**src/rtl/regfile_pkg.sv**
```systemverilog
// Shared write-back select encoding and legality check for the register file.
package regfile_pkg;

    localparam int WB_SEL_W = 3;

    localparam logic [WB_SEL_W-1:0] WB_RAM   = 3'd0;
    localparam logic [WB_SEL_W-1:0] WB_ALU   = 3'd1;
    localparam logic [WB_SEL_W-1:0] WB_HI    = 3'd2;
    localparam logic [WB_SEL_W-1:0] WB_LO    = 3'd3;
    localparam logic [WB_SEL_W-1:0] WB_CONST = 3'd4;

    function automatic logic wb_sel_legal(input logic [WB_SEL_W-1:0] sel);
        return (sel <= WB_CONST);
    endfunction

endpackage

```
**src/rtl/busy_scoreboard.sv**
```systemverilog
// One pending bit per register: set when a long-latency result is issued,
// cleared when its write-back lands.
module busy_scoreboard #(
    parameter int NREG = 8,
    parameter int AW   = $clog2(NREG)
) (
    input  logic            clk,
    input  logic            rst,
    input  logic            set_en,
    input  logic [AW-1:0]   set_addr,
    input  logic            clr_en,
    input  logic [AW-1:0]   clr_addr,
    output logic [NREG-1:0] busy_vec
);

    logic [NREG-1:0] busy_d, busy_q;

    // Set is applied after clear so a freshly issued load wins over a
    // write-back retiring the previous result to the same register.
    always_comb begin
        busy_d = busy_q;
        if (clr_en) busy_d[clr_addr] = 1'b0;
        if (set_en) busy_d[set_addr] = 1'b1;
    end

    always_ff @(posedge clk or posedge rst) begin
        if (rst) busy_q <= '0;
        else     busy_q <= busy_d;
    end

    assign busy_vec = busy_q;

endmodule

```
**src/rtl/regfile_sb.sv**
```systemverilog
// Two-read/one-write register file with write-back mux, HI/LO holding
// registers, optional write bypass and a busy scoreboard driving stall.
module regfile_sb
    import regfile_pkg::*;
#(
    parameter int DW      = 16,
    parameter int NREG    = 8,
    parameter int AW      = $clog2(NREG),
    parameter int R0_ZERO = 0,
    parameter int BYPASS  = 1
) (
    input  logic                clk,
    input  logic                rst,
    input  logic [AW-1:0]       rs_addr,
    input  logic [AW-1:0]       rt_addr,
    input  logic                rs_use,
    input  logic                rt_use,
    output logic [DW-1:0]       rs_data,
    output logic [DW-1:0]       rt_data,
    input  logic                wr_en,
    input  logic [AW-1:0]       wr_addr,
    input  logic [WB_SEL_W-1:0] wr_sel,
    input  logic [DW-1:0]       alu_data,
    input  logic [DW-1:0]       ram_data,
    input  logic [DW-1:0]       const_data,
    input  logic                hilo_en,
    input  logic [DW-1:0]       hi_in,
    input  logic [DW-1:0]       lo_in,
    output logic [DW-1:0]       hi_out,
    output logic [DW-1:0]       lo_out,
    input  logic                busy_set,
    input  logic [AW-1:0]       busy_addr,
    output logic [NREG-1:0]     busy_vec,
    output logic                stall,
    output logic                sel_err
);

    logic [DW-1:0] regs_q [NREG];
    logic [DW-1:0] regs_d [NREG];
    logic [DW-1:0] hi_q, hi_d, lo_q, lo_d;
    logic [DW-1:0] wr_data;
    logic          sel_err_q, sel_err_d;
    logic          sel_ok, r0_drop, wr_ok, set_ok, fwd_rs, fwd_rt;

    // HI/LO sources read the registered values, so a same-cycle HI/LO
    // load never leaks into the write-back.
    always_comb begin
        case (wr_sel)
            WB_RAM:   wr_data = ram_data;
            WB_ALU:   wr_data = alu_data;
            WB_HI:    wr_data = hi_q;
            WB_LO:    wr_data = lo_q;
            WB_CONST: wr_data = const_data;
            default:  wr_data = '0;
        endcase
    end

    assign sel_ok  = wb_sel_legal(wr_sel);
    assign r0_drop = (R0_ZERO != 0) && (wr_addr == '0);
    assign wr_ok   = wr_en && sel_ok && !r0_drop;
    assign set_ok  = busy_set && !((R0_ZERO != 0) && (busy_addr == '0));
    assign fwd_rs  = (BYPASS != 0) && wr_ok && (wr_addr == rs_addr);
    assign fwd_rt  = (BYPASS != 0) && wr_ok && (wr_addr == rt_addr);

    always_comb begin
        regs_d = regs_q;
        if (wr_ok) regs_d[wr_addr] = wr_data;
        hi_d      = hilo_en ? hi_in : hi_q;
        lo_d      = hilo_en ? lo_in : lo_q;
        sel_err_d = wr_en && !sel_ok;
    end

    always_ff @(posedge clk or posedge rst) begin
        if (rst) begin
            regs_q    <= '{default: '0};
            hi_q      <= '0;
            lo_q      <= '0;
            sel_err_q <= 1'b0;
        end else begin
            regs_q    <= regs_d;
            hi_q      <= hi_d;
            lo_q      <= lo_d;
            sel_err_q <= sel_err_d;
        end
    end

    always_comb begin
        rs_data = regs_q[rs_addr];
        rt_data = regs_q[rt_addr];
        if ((R0_ZERO != 0) && (rs_addr == '0)) rs_data = '0;
        if ((R0_ZERO != 0) && (rt_addr == '0)) rt_data = '0;
        if (fwd_rs) rs_data = wr_data;
        if (fwd_rt) rt_data = wr_data;
    end

    busy_scoreboard #(
        .NREG (NREG),
        .AW   (AW)
    ) u_busy (
        .clk      (clk),
        .rst      (rst),
        .set_en   (set_ok),
        .set_addr (busy_addr),
        .clr_en   (wr_ok),
        .clr_addr (wr_addr),
        .busy_vec (busy_vec)
    );

    // A forwarded write resolves the hazard in the same cycle it lands.
    assign stall   = (rs_use & busy_vec[rs_addr] & ~fwd_rs)
                   | (rt_use & busy_vec[rt_addr] & ~fwd_rt);
    assign hi_out  = hi_q;
    assign lo_out  = lo_q;
    assign sel_err = sel_err_q;

endmodule

```
**config.mk**
```make
export PLATFORM = asap7
export DESIGN_NAME = regfile_sb
export DESIGN_NICKNAME = d
export VERILOG_FILES = /design/src/rtl/regfile_pkg.sv /design/src/rtl/busy_scoreboard.sv /design/src/rtl/regfile_sb.sv
export SDC_FILE = /design/constraint.sdc
export NUM_CORES = 1
export LEC_CHECK = 0
export BUFFER_PORTS_ARGS = -buffer_cell BUFx2_ASAP7_75t_R
export CAP_MARGIN = 20
export CORE_MARGIN = 1
export CORE_UTILIZATION = 40
export CORNER = BC
export DETAILED_ROUTE_END_ITERATION = 16
export GPL_ROUTABILITY_DRIVEN = 0
export SYNTH_ARGS = -nofsm -noshare
export SYNTH_HDL_FRONTEND = slang
export SYNTH_SLANG_ARGS = --single-unit
```
**constraint.sdc**
```tcl
# times in ps, capacitances in fF
create_clock -name clk -period 350 [get_ports clk]
set_input_delay 17.5 -clock clk [delete_from_list [all_inputs] [get_ports clk]]
set_output_delay 17.5 -clock clk [all_outputs]
set_load 10 [all_outputs]
```
==> results.yml, run 1 <==
run_status:
  status: "finished clean"
cts:
  cts_resized: 0
  cts_buffers: 17
  clk_latency_ps: 65
  cts_tree: "done"
  cts_root_buf: "BUFx4"
  clk_pin_slew_ps: 14
  cts_sinks: 169
  htree_levels: 4
  cts_buffer_depth: 2
worst_setup_path:
  r2r_slack_ps: 169
  timing.rr.end: "regs_q[75]"
  cp_max_fo: 10
  critPathArrivalTime_ps: 266
  required_ps: 333
  start_kind: "flip-flop"
  ff2ff_path_depth: 5
  crit-reg2reg-launch: "hi_out[11]"
  worstSetupEndpointType: "primary output"
  path_class: "flip-flop to primary output"
sta:
  fin_worst_skew_ps: 4.918
  finalSetupTns_ps: 0
  fmax_mhz: 3527
  holdWs_ps: 5.520
  finalMaxSlewViolations: 0
  finalHoldViolations: 0
  tightest_slew_ps: 198.5
  setup_viol: 0
  rsz0062_at_grt: "no"
  period_share_pct: 81.02
  min_period_ps: 283.6
  worst_slack_ps: 66.44
  slew_headroom_pct: 37.97
flow_run:
  max-cap-violations: 0
yosys:
  syn_avg_cell_area_um2: 0.1256
  yosysTopAreaCellShare_pct: 38.78
  yosysTopAreaCell: "DFFASRHQNx1"
  ys_ff_latch: 169
  ys_types: 23
  ys.flop_type: "DFFASRHQNx1"
  synth_warnings: 1
  async_reset_ff_share_pct: 100.0
  netlist_top_cells_area: "DFFASRHQNx1 39%, NAND2x1 16%, OA211x2 10%, OA21x2 9.9%, INVx1 4.9%"
  synthCells: 1315
  syn_area_um2: 165.2
  yosysSeqAreaShare_pct: 38.78
worst_hold_path:
  hp-class: "input pin to flip-flop"
  hold_path_end: "hi_out[10]"
  min_from: "hi_in[10]"
  holdPathStages: 7
route:
  first_pass_iters: 4
  routed_via_density: 7.255
  route.m3.wl_mm: 2.172
  drt_iter0_markers: 323
  m4_length_um: 647
  vias: 13487
  final_antenna_net_count: 0
  wire_per_inst_um: 2.464
  route.detailed.drc: 0
  drt-m2-wl_mm: 1.710
  routed_wl_mm: 4.580
pwr:
  ir_worst_vdd_mv: 4.730
  internal_power_mw: 1.804
  pwr-share-seq_pct: 37.7
  p_clk_share_pct: 23.2
  p_leak_nw: 102.7
  power_density_mw_per_mm2: 14460
  netSwitchingFraction_pct: 35.92
  p_switching_mw: 1.011
  combPwrFrac_pct: 39.1
die:
  start_util_pct: 40.83
  core_area_um2: 404.6
  dieArea_um2: 498.2
  die_h_um: 22.32
  ios: 176
  fp-row-count: 74
  die_w_um: 22.32
placement:
  portBuffers: 175
  place.detailed.hpwl_mm: 2.936
  place_ws_ps: 72.94
  placedCellCount: 1708
cells_and_area:
  antenna_cells: 0
  final_cell_mix: "306 x NAND2x1, 298 x BUFx2, 183 x INVx1, 169 x DFFASRHQNx1, 169 x TIEHIx1"
  layout.cells.most_common: "NAND2x1"
  finalNetCount: 1801
  drive_above_1_share_pct: 39.33
  stdcell_count: 1859
  syn_to_final_growth_pct: 17.89
global_routing:
  grt_pass1_wl_mm: 6.832
  grt.total_usage_pct: 11.00
  grt_pass1_vias: 12099
  grt_max_degree: 65
  grt_overflow: 0
logic make-up after synthesis:
kind of cell	count (synthesis)	share of synthesized area, %
XOR/XNOR	6	0.5825
flip-flops	169	38.78
buffers and inverters	306	11.71
AND/OR/NAND/NOR	439	23.38
AO/OA/AOI/OAI	394	25.52
other	1	0.02648
sequential cells by signal, summed over array words and instances, names as in the netlist:
signal / count
sel_err: 1
hi_out: 16
u_busy.busy_vec: 8
lo_out: 16
regs_q: 128
cell type report:
class                      count  area (um2)
fill                        2118       209.9
multi-input combinational    839       81.74
sequential                   169       64.06
timing repair buffer         319       24.10
inverter                     184       8.077
tie                          169       7.392
clock buffer                  26       4.666
tap                          148       4.316
clock inverter                 5      0.3937
metrics by stage:
step | utilization [%] | area, um2 | power, mW
after global placement | 44.72 | 180.9 | 2.132
after global routing | 48.13 | 194.7 | 2.900
after floorplan | - | 172.5 | 1.998
after CTS | 48.13 | 194.7 | 2.820
final | 48.13 | 194.7 | 2.816
after detailed placement | 44.72 | 180.9 | 2.137
power by group through the flow:
| stage | combinational, mW | clock (mW) | sequential, mW |
|---|---|---|---|
| 6_report | 1.10 | 0.654 | 1.06 |
| 5_1_grt | 1.14 | 0.682 | 1.07 |
| 4_1_cts | 1.10 | 0.660 | 1.06 |
| 3_5_place_dp | 1.06 | 0 | 1.08 |
| 3_3_place_gp | 1.05 | 0 | 1.08 |
| 2_1_floorplan | 0.927 | 0 | 1.07 |
metal layers:
| metal | GRT usage, % | vias up | share of wire, % |
|---|---|---|---|
| M1 | - | 4968 | - |
| M2 | 25.35 | 7568 | 37 |
| M3 | 21.69 | 882 | 47 |
| M4 | 5.144 | 65 | 14 |
| M5 | 1.715 | 4 | 1.1 |
| M6 | 0 | 0 | 0 |
| M7 | 0 | - | 0 |
worst max path at each step:
stage / from / endpoint / slack, ps
floorplan: rst / hi_out[0] / 15
global placement: wr_sel[0] / rs_data[11] / 75
detailed placement: wr_sel[0] / rs_data[11] / 73
CTS: hi_out[11] / rs_data[11] / 64
global route: hi_out[11] / rs_data[11] / 54
finish: hi_out[11] / rs_data[11] / 66
cell usage after synthesis, types with 14 or more instances:
cell / instances
NAND2x1: 306
INVx1: 184
DFFASRHQNx1: 169
OA21x2: 161
OA211x2: 145
BUFx2: 85
OR3x1: 77
AO21x1: 57
AND3x1: 34
AO32x1: 24
BUFx6f: 16
BUFx3: 14
critical path: stages, from the launching register on:
cell and delay [ps]:
DFFASRHQNx1 46, NOR2x1 11, AO21x1 17, AO32x1 22
AO221x1 43, AO21x1 27, BUFx2 26
timing repair:
item,in CTS,in global routing
hold endpoints to repair,86,0
setup buffers,0,0
hold buffers,120,0
Note: power is estimated with default switching activity, not from simulation.
==> inputs of run 2 (changes only) <==
==> constraint.sdc (replaced) <==
# times in ps, capacitances in fF
create_clock -name clk -period 230 [get_ports clk]
set_input_delay 11.5 -clock clk [delete_from_list [all_inputs] [get_ports clk]]
set_output_delay 11.5 -clock clk [all_outputs]
set_load 10 [all_outputs]
==> results.yml, run 2 (synthesized netlist as in run 1, its figures left out) <==
cells_and_area:
  nFillCells: 2097
  stdcell_count: 2035
  final_cell_mix: "339 x BUFx2, 306 x NAND2x1, 182 x INVx1, 169 x DFFASRHQNx1, 169 x TIEHIx1"
  fin_util_pct: 52.68
  regMostFlops: "regs_q"
  finalNetCount: 1976
  multiInputGateArea_um2: 81.97
  syn_to_final_growth_pct: 29.03
  layout.cells.most_common: "BUFx2"
  largest_register_ffs: 128
  postLayoutCellArea_um2: 213.1
  antenna_cells: 0
  seq_area_um2: 64.06
  drive_above_1_share_pct: 45.89
die:
  start_util_pct: 40.83
  dieArea_um2: 498.2
  ios: 176
  die_w_um: 22.32
  core_area_um2: 404.6
  die_h_um: 22.32
  fp-row-count: 74
sta:
  period_share_pct: 108.7
  holdWs_ps: 5.657
  finalMaxSlewViolations: 0
  setup_viol: 32
  fin_worst_skew_ps: 5.522
  fmax_mhz: 4001
  tightest_slew_ps: 137.3
  worst_slack_ps: -19.94
  rsz0062_at_grt: "yes"
  min_period_ps: 249.9
  finalSetupTns_ps: -337.8
  finalHoldViolations: 0
  slew_headroom_pct: 57.08
pwr:
  p_leak_nw: 119.9
  power_density_mw_per_mm2: 21620
  ir_worst_vdd_mv: 7.044
  finalPower_mw: 4.609
worst_hold_path:
  hp-class: "input pin to flip-flop"
  min_from: "wr_addr[1]"
placement:
  portBuffers: 175
  placedCellCount: 1766
  placed_area_um2: 187.1
  place.detailed.hpwl_mm: 3.244
  place_ws_ps: 15.76
global_routing:
  grt.total_usage_pct: 11.99
  grt_max_degree: 42
  grt_overflow: 0
  grt_pass1_wl_mm: 7.387
  grt_pass1_vias: 12999
route:
  routed_via_density: 7.202
  final_antenna_net_count: 0
  wire_per_inst_um: 2.428
  m4_length_um: 715
  route.detailed.drc: 0
  route.m3.wl_mm: 2.352
  vias: 14656
  routed_wl_mm: 4.940
  drt_iter0_markers: 341
  first_pass_iters: 4
  drt-m2-wl_mm: 1.783
worst_setup_path:
  crit_cells: 6
  path_buf_inv: 1
  cpMaxStageDelayCell: "DFFASRHQNx1"
  cp_max_fo: 4
  worstSetupEndpointType: "primary output"
  cpMostUsedCell: "AO21x1"
  path_class: "flip-flop to primary output"
  critPathArrivalTime_ps: 238
  start_kind: "flip-flop"
  crit_chain: "NOR2x1 -> AO21x1 -> AO32x1 -> AO221x2 -> AO21x1 -> BUFx6f"
  startpoint: "hi_out[12]"
  critical_path.top_delay_family: "compound AO/OA/AOI/OAI gates"
  endpoint: "rs_data[12]"
  r2r_slack_ps: 46
  crit-reg2reg-launch: "hi_out[12]"
  required_ps: 219
  critical-path-max-stage-delay_ps: 47
  ff2ff_path_depth: 7
  timing.rr.end: "regs_q[44]"
run_status:
  status: "finished with violations"
  violations: "setup timing"
flow_run:
  max-cap-violations: 0
cts:
  cts_buffers: 17
  cts_buffer_depth: 2
  htree_levels: 4
  cts_root_buf: "BUFx4"
  clk_latency_ps: 68
  cts_sinks: 169
  clk_pin_slew_ps: 14
  cts_tree: "done"
run 2: layout make-up:
type                    count  share of cell area [%]
tie cells                 169                   3.468
well taps                 148                   2.025
repair buffers            494                   19.57
clock inverters             7                  0.2805
multi-input cells         839                   38.46
flip-flops and latches    169                   30.06
clock buffers              25                   2.346
inverters                 184                   3.796
run 2: what timing repair did:
item | 4_1_cts | 5_1_grt
setup buffers | 27 | 11
hold endpoints to repair | 95 | 4
setup endpoints to repair | 33 | 33
hold buffers | 197 | 2
pin swaps | 65 | 21
resized for setup | 115 | 1
run 2: report_power, final:
| part | total (mW) | switching, mW | internal [mW] |
|---|---|---|---|
| clock network | 1.08 | 0.455 | 0.624 |
| logic | 1.92 | 0.911 | 1.01 |
| registers | 1.61 | 0.255 | 1.35 |
run 2: layer usage:
| layer | GRT usage [%] | share of wire (%) |
|---|---|---|
| M3 | 23.61 | 48 |
| M4 | 5.429 | 14 |
| M2 | 27.49 | 36 |
| M6 | 0 | 0 |
| M7 | 0 | 0 |
| M5 | 2.261 | 1.8 |
run 2: worst min-delay path: cells and delay by family:
kind / cells / cell delay (ps)
AOI/OAI and AO/OA: 1 / 12
buffers and inverters: 2 / 29
and+or+nand+nor: 2 / 31
run 2: worst min path at each step:
stage	to	slack, ps	depth (start not counted)
6_report	regs_q[63]	6	5
5_1_grt	regs_q[1]	0.6	4
4_1_cts	regs_q[17]	0.8	4
3_5_place_dp	sel_err	27	2
3_3_place_gp	sel_err	27	2
2_1_floorplan	sel_err	14	1
